$ cat src/rtl/branch_predictor_2b.sv
// branch_predictor_2b
//   Dynamic branch direction predictor built from a table of 2-bit saturating
//   counters. The table is indexed by the fetch PC (bimodal) or by the fetch PC
//   XOR a global history register (gshare). Resolved EX outcomes train the
//   table, and resolved branches and mispredictions are counted for statistics.
//
//   Optional feature macro: BRANCH_PREDICTOR_GSHARE_EN
//     defined   : IDX_W-bit GHR, pred_idx = lookup_pc[IDX_W+1:2] ^ ghr
//     undefined : no GHR, pred_idx = lookup_pc[IDX_W+1:2] (pure bimodal)
//
// Parameters
//   IDX_W : table index width, table has 2^IDX_W counters
//   PC_W  : PC width
//   CNT_W : statistics counter width
//
// Ports
//   clk           in  : clock, rising edge
//   rst           in  : asynchronous active-high reset
//   lookup_pc     in  : PC of the instruction in fetch
//   predict_taken out : predicted direction (next-PC mux select), combinational
//   pred_idx      out : table index used by this lookup, combinational
//   upd_valid     in  : a conditional branch resolved in EX this cycle
//   upd_idx       in  : pred_idx carried with the resolving branch
//   upd_taken     in  : actual outcome
//   upd_pred      in  : prediction made for that branch
//   mispredict    out : upd_valid & (upd_taken != upd_pred), combinational
//   br_count      out : saturating count of resolved branches
//   miss_count    out : saturating count of mispredictions

module branch_predictor_2b #(
  parameter int unsigned IDX_W = 4,
  parameter int unsigned PC_W  = 32,
  parameter int unsigned CNT_W = 16
) (
  input  logic             clk,
  input  logic             rst,
  input  logic [PC_W-1:0]  lookup_pc,
  output logic             predict_taken,
  output logic [IDX_W-1:0] pred_idx,
  input  logic             upd_valid,
  input  logic [IDX_W-1:0] upd_idx,
  input  logic             upd_taken,
  input  logic             upd_pred,
  output logic             mispredict,
  output logic [CNT_W-1:0] br_count,
  output logic [CNT_W-1:0] miss_count
);

  localparam int unsigned TBL_N = 32'(1) << IDX_W;

  // Counter encodings
  localparam logic [1:0] CTR_SNT = 2'b00;
  localparam logic [1:0] CTR_WNT = 2'b01;
  localparam logic [1:0] CTR_ST  = 2'b11;

  localparam logic [CNT_W-1:0] CNT_MAX = '1;

  // Prediction counter table
  logic [1:0] ctr_q [TBL_N];

  // Next value of the entry addressed by upd_idx
  logic [1:0] ctr_cur;
  logic [1:0] ctr_nxt;

  // Lookup index derivation
  logic [IDX_W-1:0] base_idx;

  // Word-aligned PC: low two bits and bits above the index never select an entry
  logic unused_pc;

  assign base_idx  = lookup_pc[IDX_W+1:2];
  assign unused_pc = ^{lookup_pc[PC_W-1:IDX_W+2], lookup_pc[1:0]};

`ifdef BRANCH_PREDICTOR_GSHARE_EN
  // Global history, trained only by resolved (non-speculative) outcomes
  logic [IDX_W-1:0] ghr_q;
  logic [IDX_W-1:0] ghr_nxt;

  // Shift the newest outcome into bit 0
  always_comb begin
    ghr_nxt = ghr_q;
    if (upd_valid) begin
      ghr_nxt = (ghr_q << 1) | IDX_W'(upd_taken);
    end
  end

  always_ff @(posedge clk or posedge rst) begin
    if (rst) begin
      ghr_q <= '0;
    end else begin
      ghr_q <= ghr_nxt;
    end
  end

  assign pred_idx = base_idx ^ ghr_q;
`else
  assign pred_idx = base_idx;
`endif

  // Read-old: a same-cycle update to this entry becomes visible next cycle
  assign predict_taken = ctr_q[pred_idx][1];

  assign mispredict = upd_valid & (upd_taken ^ upd_pred);

  // Saturating increment/decrement of the trained entry
  always_comb begin
    ctr_cur = ctr_q[upd_idx];
    ctr_nxt = ctr_cur;
    if (upd_taken) begin
      if (ctr_cur != CTR_ST) begin
        ctr_nxt = ctr_cur + 2'(1);
      end
    end else begin
      if (ctr_cur != CTR_SNT) begin
        ctr_nxt = ctr_cur - 2'(1);
      end
    end
  end

  // Table storage: reset puts every entry at weak not-taken
  always_ff @(posedge clk or posedge rst) begin
    if (rst) begin
      for (int unsigned i = 0; i < TBL_N; i++) begin
        ctr_q[i] <= CTR_WNT;
      end
    end else if (upd_valid) begin
      ctr_q[upd_idx] <= ctr_nxt;
    end
  end

  // Statistics next-state, holding at all-ones instead of wrapping
  logic [CNT_W-1:0] br_nxt;
  logic [CNT_W-1:0] miss_nxt;

  always_comb begin
    br_nxt   = br_count;
    miss_nxt = miss_count;
    if (upd_valid && (br_count != CNT_MAX)) begin
      br_nxt = br_count + CNT_W'(1);
    end
    if (mispredict && (miss_count != CNT_MAX)) begin
      miss_nxt = miss_count + CNT_W'(1);
    end
  end

  always_ff @(posedge clk or posedge rst) begin
    if (rst) begin
      br_count   <= '0;
      miss_count <= '0;
    end else begin
      br_count   <= br_nxt;
      miss_count <= miss_nxt;
    end
  end

endmodule

$ cat config.mk
export PLATFORM = asap7
export DESIGN_NAME = branch_predictor_2b
export DESIGN_NICKNAME = d
export VERILOG_FILES = /design/src/rtl/branch_predictor_2b.sv
export SDC_FILE = /design/constraint.sdc
export NUM_CORES = 1
export LEC_CHECK = 0
export BUFFER_PORTS_ARGS = -buffer_cell BUFx2_ASAP7_75t_R
export CORE_ASPECT_RATIO = 0.5
export CORE_MARGIN = 2.5
export CORE_UTILIZATION = 45
export CORNER = BC
export CTS_CLUSTER_DIAMETER = 10
export DETAILED_ROUTE_END_ITERATION = 8
export GPL_TIMING_DRIVEN = 0
export PLACE_DENSITY = 0.68
export SYNTH_ARGS = -nofsm -noshare
export SYNTH_HDL_FRONTEND = slang
export SYNTH_SLANG_ARGS = --single-unit
$ cat constraint.sdc
# times in ps, capacitances in fF
create_clock -name clk -period 290 [get_ports clk]
set_input_delay 58 -clock clk [delete_from_list [all_inputs] [get_ports clk]]
set_output_delay 58 -clock clk [all_outputs]
set_load 1 [all_outputs]
**Yosys cells after proc, flatten, opt, wreduce, memory -nomap -nowiden**

Cells that the tools add are included.

- $add $sub $neg: 4
- Order comparisons: 3
- Eq/ne operators: 3
- Multiplexer cells: 12
- Bitwise gates (word level): 4
- Reduce and logical (&&, ||, !) cells: 4

Operators with widths:

| operator | count |
|---|---|
| 16-bit by 1-bit adder with 16-bit output (second input constant) | 2 |
| 32-bit bitwise mux | 1 |
| 16-bit != test (second input constant) | 2 |
| 2-bit binary-select mux with 4-bit select | 2 |
| 2-bit two-way mux | 8 |
| 5-bit greater-or-equal comparator (second input constant) | 2 |
| 4-bit NOT with 5-bit output | 2 |
| 2-bit demux with 4-bit select | 1 |
| 5-bit by 1-bit less-than comparator with 1-bit output (second input constant) | 1 |
| 1-bit logical AND | 3 |
| 2-bit by 1-bit adder with 2-bit output (second input constant) | 1 |
| 2-bit != test (second input constant) | 1 |
| 2-bit nonzero test | 1 |
| 2-bit by 1-bit subtractor with 2-bit output (second input constant) | 1 |
| 1-bit bitwise AND | 1 |
| 1-bit XOR | 1 |

- Register bits: 64
- Output and inout port bits: 38

**Longest topological paths before layout**

Gate-level depths: netlist (run 1).

- Depth after elaboration: 8
- Gate-level depth with buffers: 9
- Gate-level depth less buffers: 7

**Worst setup path before layout (run 1)**

Ideal clock, no wire load.

- Path type: input port to flip-flop
- Start: in upd_idx[0]
- End: reg ctr_q[2] (netlist bit)
- Arrival time: 228.5 ps
- Setup slack: 46.9 ps
- Stages: 9
- Path buffers: 3
- Cell sequence: BUFx6f > BUFx4f > NAND2x1 > OA211x2 > OR4x1 > NAND3x1 > AND3x2 > BUFx3 > OA22x2

- Cells in the longest elaborated chain, start to end: 8

Ends and longest elaborated chain:

| item | RTL line | source |
|---|---|---|
| start: declaration | 41 | `input logic [IDX_W-1:0] upd_idx,` |
| 4-bit NOT with 5-bit output (not written as such) (*) | 107, 127 |  |
| 2-bit binary-select mux with 4-bit select | 107 | `ctr_cur = ctr_q[upd_idx];` |
| 2-bit two-way mux (not written as such) (2 in series) | 107 |  |
| 2-bit by 1-bit subtractor with 2-bit output, or another cell as far along | 115 | `ctr_nxt = ctr_cur - 2'(1);` |
| 2-bit two-way mux (on tied branches) | 114, 110 |  |
| 2-bit two-way mux | 109 | `if (upd_taken) begin` |
| 32-bit bitwise mux (*) | 127 | `ctr_q[upd_idx] <= ctr_nxt;` |
| end signal: indexed assignment | 127 |  |
| end: declaration | 59 | `logic [1:0] ctr_q [TBL_N];` |

Every way passes the cells marked *; elsewhere a longest branch is shown, timed or not. The select of a mux whose other input is x is not followed.
A chain may end at the register's enable or synchronous reset.

**Worst setup path in the final report (run 1)**

- Start: in lookup_pc[2]
- End: out predict_taken

- Cells in the longest elaborated chain, start to end: 4

Ends and longest elaborated chain:

| item | RTL line | source |
|---|---|---|
| start: declaration | 37 | `input logic [PC_W-1:0] lookup_pc,` |
| 4-bit NOT with 5-bit output (not written as such) | 101 | `assign predict_taken = ctr_q[pred_idx][1];` |
| 2-bit binary-select mux with 4-bit select | 101 |  |
| 2-bit two-way mux (not written as such) (2 in series) | 101 |  |
| end: declaration | 38 | `output logic predict_taken,` |

No other way between the ends. The select of a mux whose other input is x is not followed.

==> summary.md, run 1 <==
| Metric | Value |
|---|---|
| Cell Rows | 28 |
| Post-DRT Antenna Nets | 0 |
| Crit path kind | primary input to primary output |
| Crit path top cell by count | BUFx2 |
| Cell family with most CP delay | buffers and inverters |
| Post CTS Setup Buffer Count | 0 |
| Post-route core utilization | 55.6% |
| First DRT Iteration DRCs | 87 |
| Die footprint | 272 µm² |
| Reg clk slew, reported paths | 16 ps |
| CP cell instances | BUFx2 -> BUFx2 -> NAND2x1 -> OA211x2 -> OR3x1 -> AND3x1 -> OR2x2 -> BUFx2 |
| Pre-antenna DRT Iters | 2 |
| Clk buf depth | 2 |
| Max-slew violation count | 0 |
| ANT cells | 0 |
| HP Class | primary input to asynchronous set/reset pin |
| MaxCap Viol Count | 0 |
| Top cells by area, synth | DFFASRHQNx1, NAND2x1, INVx1 |
| Final Hold Vio Count | 0 |
| Cts repair resizes | 0 |
| Vias in the first global route | 3560 |
| Post-Syn Area | 57.2 µm² |
| Share of cells above drive strength 1 | 35.6% |
| Core outline area | 120 µm² |
| Synth warn | 1 |
| Drt wl/cell | 1.99 µm |
| Post-Route WL | 1.20 mm |
| Synth Register Bits | 64 |
| Pre-CTS setup slack | 19.1 ps |
| Status | complete, no violations |
| Worst Path Max Fanout | 10 |
| Largest net degree at the start of global routing | 35 |
| Worst slew pin tran | 127 ps |
| Crit path capture type | primary output |
| Initial Util | 47.7% |
| Grt ovf | 0 |
| FF-to-FF Start | br_count[1]$_DFFE_PP0P_ |
| Predominant post-synthesis flop cell | DFFASRHQNx1 |
| Normalized max-slew margin | 60.2% |
| Fill cells | 676 |
| RSZ-0062 raised after global routing | false |
| CTS Buf Count | 9 |
| First-pass GRT wire length | 1.85 mm |
| Leakage | 35.1 nW |
| # IOs | 79 |
| Post-Synthesis Cells | 421 |
| WP data required | 232 ps |
| Dpl hpwl | 909 µm |
| Crit path launch | lookup_pc[2] |
| Clock sinks | 64 |
| Syn Area/Cell | 0.136 µm² |
| Inst Count DP | 588 |
| Total power | 1.19 mW |
| Final Critical Period | 260 ps |
| CTS tree | done |
| Die Wd | 20.9 µm |
| F_max | 3850 MHz |
| Distinct cells, synth | 35 |
| Worst Path Arrival | 202 ps |
| Layout area overhead | 16.6% |
| I/O Buffers | 47 |
| Root buf cell | BUFx4 |
| Post-synth top cells | INVx1, DFFASRHQNx1, NAND2x1 |
| Final #Nets | 584 |
| Worst skew pair latency | 47 ps |
| VDD IR-drop max | 4.30 mV |
| Final period util | 89.7% |
| DRC Markers | 0 |
| Top cell type's share of synthesized area | 42.4% |
| Power per cell area | 17800 mW/mm² |
| Post-Route Setup TNS | 0 ps |
| Vias | 4056 |
| Final Non-Filler Cells | 603 |
| DR vias/cell | 6.73 |
| # setup viols final | 0 |
| GR Util All Layers | 5.35% |
| Worst Skew | 3.41 ps |
| RD Place Congestion | 0.550 |
| Final WS setup | 29.9 ps |
| H-tree levels | 3 |
| Crit path largest cell delay | 27 ps |
| Top-count cell post-synth | INVx1 |
| CP bufs+invs | 3 |
| CTS Hold Bufs | 0 |
| Critical path startpoint category | primary input |
| Sequential share of the synthesized area | 42.4% |
| Slowest stage cell, crit path | OA211x2 |
| Async SR Flop Fraction | 100% |
| Die H | 13.0 µm |
| Cell taking the most area after synthesis | DFFASRHQNx1 |
-- sequential cells by signal, indices dropped and copies added (netlist names) --
name	count
ctr_q	32
miss_count	16
br_count	16
-- metal layers --
metal	wire length, µm	global-route usage, %
M2	488	12.5
M3	533	9.54
M4	144	2.79
M5	34	1.40
M6	0	0
M7	0	0
-- cells by family (layout without fill, tap and decap cells) --
kind of cell	count (synthesis)	after routing	synth area share, %
AO/OA/AOI/OAI	77	77	15.6
XOR/XNOR	22	22	6.24
buffers and inverters	91	154	8.89
flip-flops	64	64	42.4
other	1	64	0.0764
AND/OR/NAND/NOR	166	166	26.8
-- worst reg2reg max path, stage delays in order, from the launching register on --
cell	delay, ps
DFFASRHQNx1	55
OR4x1	40
OR4x1	35
OR3x1	25
AO21x2	27
OR5x1	39
XNOR2x1	10
-- where the power goes --
| group | switching, mW | internal (mW) |
|---|---|---|
| sequential | 0.0934 | 0.440 |
| clock | 0.120 | 0.0926 |
| combinational | 0.194 | 0.247 |
-- cell usage in the layout (no fill, tap or decap), types with 2 or more instances in the layout --
cell type,instances
AOI21x1,2
BUFx4,9
OR2x2,8
NAND2x1,47
INVx1,68
DFFASRHQNx1,64
TIEHIx1,64
BUFx2,66
OA211x2,23
OR3x1,21
XNOR2x2,18
BUFx6f,3
OAI21x1,6
INVx3,2
OR4x1,13
OR3x4,4
XNOR2x1,3
NOR2x1,19
AND2x2,23
AO21x1,11
AND3x1,14
AO22x2,4
OA22x2,9
AO22x1,6
AND4x1,5
OR5x1,8
OA21x2,13
AO21x2,2
-- final timing paths --
check	cells past startpoint	to	slack, ps
worst max-delay path	8	predict_taken	30
worst min-delay path	2	miss_count[3]$_DFFE_PP0P_	32
worst max register to register	6	br_count[13]$_DFFE_PP0P_	45
worst min register to register	1	miss_count[15]$_DFFE_PP0P_	41
max in group asynchronous	3	ctr_q[18]$_DFFE_PP1P_	159
min in group clk	1	miss_count[15]$_DFFE_PP0P_	41
-- layout make-up --
class / instances / area (µm²) / share of cell area (%)
inverters: 69 / 3.03 / 4.54
plain buffers: 22 / 2.07 / 3.10
multi-input cells: 265 / 27.8 / 41.7
well taps: 56 / 1.63 / 2.45
flip-flops and latches: 64 / 24.3 / 36.3
clock buffers: 12 / 1.14 / 1.70
clock inverters: 3 / 0.233 / 0.349
tie cells: 64 / 2.80 / 4.19
repair buffers: 48 / 3.75 / 5.61
-- metrics by stage --
step	instance area, µm²	hold WS, ps
after CTS	66.7	34.0
after global placement	65.0	39.7
final	66.7	31.9
after global routing	66.7	33.0
after detailed placement	65.4	40.3
after floorplan	60.0	37.8
(Power assumes the default switching activity.)
==> inputs of run 2 (changes only) <==
Settings changed: REMOVE_ABC_BUFFERS set to 1, SLEW_MARGIN set to 0.
==> run 2 against run 1 <==
Compared with the run above: non-clock buffer count is 19 lower; clock power grew 19%; sequential cell count is the same; clock-buffer cell count stayed put; sequential power hardly changed; power up 2.2%; global-route usage decreased by 0.13 points; setup slack better by 7.2 ps; fmax increased by 2.8%; critical path type is now flip-flop to primary output; highest routed layer unchanged.
==> summary.md, run 2 (synthesis results as in run 1) <==
| Metric | Value |
|---|---|
| # IOs | 79 (unchanged) |
| Leading cell type in the layout, fill and taps excluded | INVx1 |
| Die Wd | 20.9 µm (unchanged) |
| Register share of total power | 43.8% (-1.1 points) |
| Post-DRT Antenna Nets | 0 (unchanged) |
| Final #Nets | 565 (-3.3%) |
| ANT cells | 0 (unchanged) |
| Commonest non-fill, non-tap cells in the layout | INVx1, DFFASRHQNx1, TIEHIx1 |
| Internal power | 802 µW (+2.8%) |
| Max-slew violation count | 0 (unchanged) |
| Top reg by flops | ctr_q |
| H-tree levels | 3 (unchanged) |
| Sw power | 412 µW (+1.0%) |
| WP data required | 232 ps (about the same) |
| Reg clk slew, reported paths | 17 ps (about the same) |
| Core outline area | 120 µm² (unchanged) |
| Fill cells | 658 (-2.7%) |
| Total power | 1.21 mW (+2.2%) |
| F_max | 3950 MHz (+2.8%) |
| Worst slew pin tran | 122 ps (-5.26 ps) |
| Worst skew pair latency | 47 ps (about the same) |
| Capturing point of the worst reg2reg path | br_count[13]$_DFFE_PP0P_ |
| CTS Buf Count | 9 (unchanged) |
| Pre-antenna DRT Iters | 6 (+4) |
| Final WS setup | 37.1 ps (+7.18 ps) |
| Post-route core utilization | 54.4% (-1.3 points) |
| Share of cells above drive strength 1 | 33.5% (-2.2 points) |
| Post-Route Setup TNS | 0 ps (unchanged) |
| Slowest stage cell, crit path | DFFASRHQNx1 |
| Power per cell area | 18600 mW/mm² (+4.6%) |
| Status | complete, no violations |
| FF-to-FF path depth | 6 (unchanged) |
| Vias | 3927 (-3.2%) |
| Crit path kind | flip-flop to primary output |
| I/O Buffers | 50 (+6.4%) |
| CTS Hold Bufs | 0 (unchanged) |
| Logic gate share of total power | 35.3% (-1.9 points) |
| Grt ovf | 0 (unchanged) |
| First-pass GRT wire length | 1.84 mm (-0.59%) |
| Reg2reg setup slack | 43 ps (-2 ps) |
| Worst Path Max Fanout | 3 (-7) |
| Initial Util | 47.7% (unchanged) |
| Largest registers | ctr_q (32), br_count (16), miss_count (16) |
| Dpl hpwl | 860 µm (-5.3%) |
| DRC Markers | 0 (unchanged) |
| VDD IR-drop max | 4.31 mV (+0.22%) |
| Die H | 13.0 µm (unchanged) |
| Largest net degree at the start of global routing | 37 (+5.7%) |
| Worst Skew | 3.41 ps (-0.00117 ps) |
| CTS tree | done |
| Clock sinks | 64 (unchanged) |
| Sw Share | 33.9% (-0.39 points) |
| Layout area overhead | 14.0% |
| CP cell instances | NAND2x1 -> OA211x2 -> OR3x1 -> AND3x1 -> OR2x2 -> BUFx2 |
| Pre-CTS setup slack | -1.83 ps (-21.0 ps) |
| Worst Path Arrival | 195 ps (-7 ps) |
| Final period util | 87.2% (-2.5 points) |
| Clock Power Share | 20.8% (+2.9 points) |
| # setup viols final | 0 (unchanged) |
| Die footprint | 272 µm² (unchanged) |
| Critical path startpoint category | flip-flop |
| Max reg flops | 32 (unchanged) |
| Crit path largest cell delay | 52 ps (+25 ps) |
| Drt wl/cell | 1.95 µm (-2.3%) |
| Hold WS | 31.2 ps (-0.763 ps) |
| Post-Route WL | 1.14 mm (-5.2%) |
| HP Class | primary input to asynchronous set/reset pin |
| Final Critical Period | 253 ps (-7.18 ps) |
| Final Hold Vio Count | 0 (unchanged) |
| Crit path capture type | primary output |
| Post CTS Setup Buffer Count | 0 (unchanged) |
| Cell Rows | 28 (unchanged) |
| Normalized max-slew margin | 61.9% (+1.6 points) |
| First DRT Iteration DRCs | 82 (-5.7%) |
| RSZ-0062 raised after global routing | false |
| Clk buf depth | 2 (unchanged) |
| Cts repair resizes | 0 (unchanged) |
| RD Place Congestion | 0.546 (-0.82%) |
| Root buf cell | BUFx4 |
| FF-to-FF Start | br_count[1]$_DFFE_PP0P_ |
| Leakage | 33.9 nW (-3.4%) |
| Vias in the first global route | 3593 (+0.93%) |
| GR Util All Layers | 5.22% (-0.13 points) |
| DR vias/cell | 6.71 (-0.20%) |
| MaxCap Viol Count | 0 (unchanged) |
run 2: critical path: cells and delay by family (launching register included):
kind,cells,cell delay (ps)
AO/OA/AOI/OAI,1,28
buffers and inverters,1,13
AND/OR/NAND/NOR,4,55
flip-flops,1,52
run 2: final cells by class:
| cell class | instances | area, µm² | area share, % |
|---|---|---|---|
| multi-input combinational | 265 | 27.8 | 42.7 |
| tap | 56 | 1.63 | 2.50 |
| clock buffer | 12 | 1.40 | 2.15 |
| clock inverter | 4 | 0.321 | 0.492 |
| sequential | 64 | 24.3 | 37.2 |
| inverter | 69 | 3.03 | 4.65 |
| timing repair buffer | 51 | 3.97 | 6.08 |
| tie | 64 | 2.80 | 4.29 |
run 2: stage by stage:
step | std cells | instance area [µm²]
after floorplan | 462 | 57.9
after global placement | 568 | 63.2
after detailed placement | 569 | 63.5
after CTS | 585 | 65.2
after global routing | 585 | 65.2
final | 585 | 65.2
run 2: layer usage:
| layer | part of all wire (%) | GRT usage [%] | vias up | wire length, µm |
|---|---|---|---|---|
| M7 | 0 | 0 | - | 0 |
| M5 | 4.2 | 1.66 | 0 | 48 |
| M1 | - | - | 1536 | - |
| M3 | 44 | 9.29 | 202 | 505 |
| M2 | 40 | 11.9 | 2148 | 456 |
| M6 | 0 | 0 | 0 | 0 |
| M4 | 11 | 2.76 | 41 | 127 |
run 2: how the worst max path moves through the flow:
stage	startpoint	end	slack [ps]	cells after the start
after global placement	rst	ctr_q[2]$_DFFE_PP1P_	-16	2
after CTS	ctr_q[13]$_DFFE_PP0P_	predict_taken	34	6
after detailed placement	upd_idx[1]	ctr_q[13]$_DFFE_PP0P_	-2	7
final	ctr_q[5]$_DFFE_PP0P_	predict_taken	37	6
after global routing	ctr_q[5]$_DFFE_PP0P_	predict_taken	30	6
after floorplan	rst	ctr_q[0]$_DFFE_PP1P_	46	1
run 2: power by group through the flow:
stage / sequential, mW / clock, mW / combinational [mW]
detailed placement: 0.540 / 0 / 0.433
finish: 0.533 / 0.253 / 0.429
global placement: 0.541 / 0 / 0.428
floorplan: 0.531 / 0 / 0.326
CTS: 0.533 / 0.257 / 0.435
global route: 0.540 / 0.269 / 0.456
==> inputs of run 3 (changes only) <==
Settings changed: CORE_UTILIZATION 45 to 58, CTS_BUF_LIST set to BUFx4_ASAP7_75t_R BUFx8_ASAP7_75t_R, PLACE_DENSITY 0.68 to 0.83.
==> run 3 against run 2 <==
Compared with the run above: register-to-register slack about the same; sequential cell count is the same; final area is the same; combinational power is essentially flat; core utilization up 15 points; clock-buffer cell count decreased by 1; sequential share of layout area did not move; non-clock buffer count rose by 1; final cell count fell by 0.85%; largest cell class unchanged; highest routed layer unchanged.
==> summary.md, run 3 (synthesis results as in run 1) <==
| Metric | Value |
|---|---|
| CTS Buf Count | 9 (unchanged) |
| Total power | 1.19 mW (-1.6%) |
| Worst Path Max Fanout | 36 (+33) |
| RSZ-0062 raised after global routing | false |
| Post-Route WL | 1.08 mm (-4.7%) |
| Leakage | 34.0 nW (+0.48%) |
| ANT cells | 0 (unchanged) |
| Reg clk slew, reported paths | 16 ps (about the same) |
| RD Place Congestion | 0.532 (-2.5%) |
| # setup viols final | 0 (unchanged) |
| Root buf cell | BUFx4 |
| Pre-antenna DRT Iters | 3 (-3) |
| H-tree levels | 3 (unchanged) |
| Reg2reg setup slack | 44 ps (about the same) |
| MaxCap Viol Count | 0 (unchanged) |
| Cts repair resizes | 0 (unchanged) |
| Post CTS Setup Buffer Count | 0 (unchanged) |
| CTS Hold Bufs | 0 (unchanged) |
| I/O Buffers | 50 (unchanged) |
| Layout area overhead | 14.0% (unchanged) |
| Crit path capture type | flip-flop |
| VDD IR-drop max | 4.31 mV (about the same) |
| Status | complete, no violations |
| DR vias/cell | 6.88 (+2.5%) |
| # IOs | 79 (unchanged) |
| Cell Rows | 25 (-11%) |
| Die H | 12.0 µm (-7.3%) |
| First DRT Iteration DRCs | 133 (+62%) |
| Max reg flops | 32 (unchanged) |
| Share of cells above drive strength 1 | 33.6% (+0.13 points) |
| Worst skew pair latency | 47 ps (about the same) |
| GR Util All Layers | 5.89% (+0.68 points) |
| Crit path kind | primary input to flip-flop |
| Largest registers | ctr_q (32), br_count (16), miss_count (16) |
| Post-DRT Antenna Nets | 0 (unchanged) |
| DRC Markers | 0 (unchanged) |
| Max-slew violation count | 0 (unchanged) |
| Drt wl/cell | 1.87 µm (-3.9%) |
| Final Critical Period | 257 ps (+3.92 ps) |
| Power per cell area | 18300 mW/mm² (-1.6%) |
| Vias in the first global route | 3580 (-0.36%) |
| WP data required | 330 ps (+98 ps) |
| Leading cell type in the layout, fill and taps excluded | INVx1 |
| CTS tree | done |
| Normalized max-slew margin | 61.2% (-0.68 points) |
| Commonest non-fill, non-tap cells in the layout | INVx1, DFFASRHQNx1, TIEHIx1 |
| Final period util | 88.6% (+1.4 points) |
| First-pass GRT wire length | 1.78 mm (-3.4%) |
| Critical path startpoint category | primary input |
| Hold WS | 17.0 ps (-14.1 ps) |
| FF-to-FF path depth | 6 (unchanged) |
| Top reg by flops | ctr_q |
| Clk buf depth | 2 (unchanged) |
| Worst slew pin tran | 124 ps (+2.19 ps) |
| Grt ovf | 0 (unchanged) |
| Clock sinks | 64 (unchanged) |
| Final #Nets | 566 (+0.18%) |
| HP Class | primary input to asynchronous set/reset pin |
| Worst Path Arrival | 297 ps (+102 ps) |
| Initial Util | 60.6% (+13 points) |
| Die Wd | 19.0 µm (-9.1%) |
| Dpl hpwl | 833 µm (-3.2%) |
| Die footprint | 229 µm² (-16%) |
| Worst Skew | 3.57 ps (+0.155 ps) |
| Largest net degree at the start of global routing | 37 (unchanged) |
| Vias | 3989 (+1.6%) |
| Final Hold Vio Count | 0 (unchanged) |
| Core outline area | 94.4 µm² (-21%) |
| F_max | 3890 MHz (-1.5%) |
[run 3: cell count changes in the layout (fill, tap and decap cells not counted)]
cell and change:
INVx3 -1, BUFx2 -1, BUFx16f +1, INVx4 -1, BUFx4 +1, INVx5 +1
INVx2 +2, BUFx12 -1
[run 3: worst paths after layout]
check / from / to
min in group clk: miss_count[15]$_DFFE_PP0P_ / miss_count[15]$_DFFE_PP0P_
max reg2reg: br_count[0]$_DFFE_PP0P_ / br_count[13]$_DFFE_PP0P_
min reg2reg: miss_count[15]$_DFFE_PP0P_ / miss_count[15]$_DFFE_PP0P_
max in group asynchronous: rst / ctr_q[10]$_DFFE_PP1P_
max: upd_idx[0] / ctr_q[19]$_DFFE_PP0P_
min: rst / br_count[14]$_DFFE_PP0P_
[run 3: report_power, final]
part / switching [mW] / internal [mW]
sequential: 0.0929 / 0.440
clock: 0.125 / 0.106
combinational: 0.191 / 0.239
[run 3: routing by layer]
layer / GRT usage, % / vias to the layer above / routed length [µm]
M3: 10.8 / 260 / 496
M7: 0 / - / 0
M1: - / 1539 / -
M4: 3.62 / 32 / 167
M6: 0 / 0 / 0
M2: 13.0 / 2158 / 390
M5: 1.36 / 0 / 29
[run 3: stage by stage]
stage	setup TNS (ps)	setup slack [ps]	cells	area [µm²]	util [%]
after detailed placement	-30.9	-3.47	564	63.7	67.4
after global placement	-104	-6.81	562	63.0	66.7
after global routing	0	29.1	580	65.2	69.1
after CTS	0	35.8	580	65.2	69.1
final	0	33.2	580	65.2	69.1
after floorplan	0	45.7	462	57.9	-
[run 3: area by class of cell]
class	count	area [µm²]
Sequential cell	64	24.3
Timing Repair Buffer	52	4.29
Tap cell	50	1.46
Fill cell	519	29.2
Tie cell	64	2.80
Clock buffer	11	1.20
Multi-Input combinational cell	265	27.8
Clock inverter	5	0.379
Inverter	69	3.03
[run 3: critical path: stages]
cell,delay (ps)
BUFx2,47
NAND2x1,10
OA211x2,31
OA211x2,24
AO21x2,33
OR3x2,46
AO22x1,26
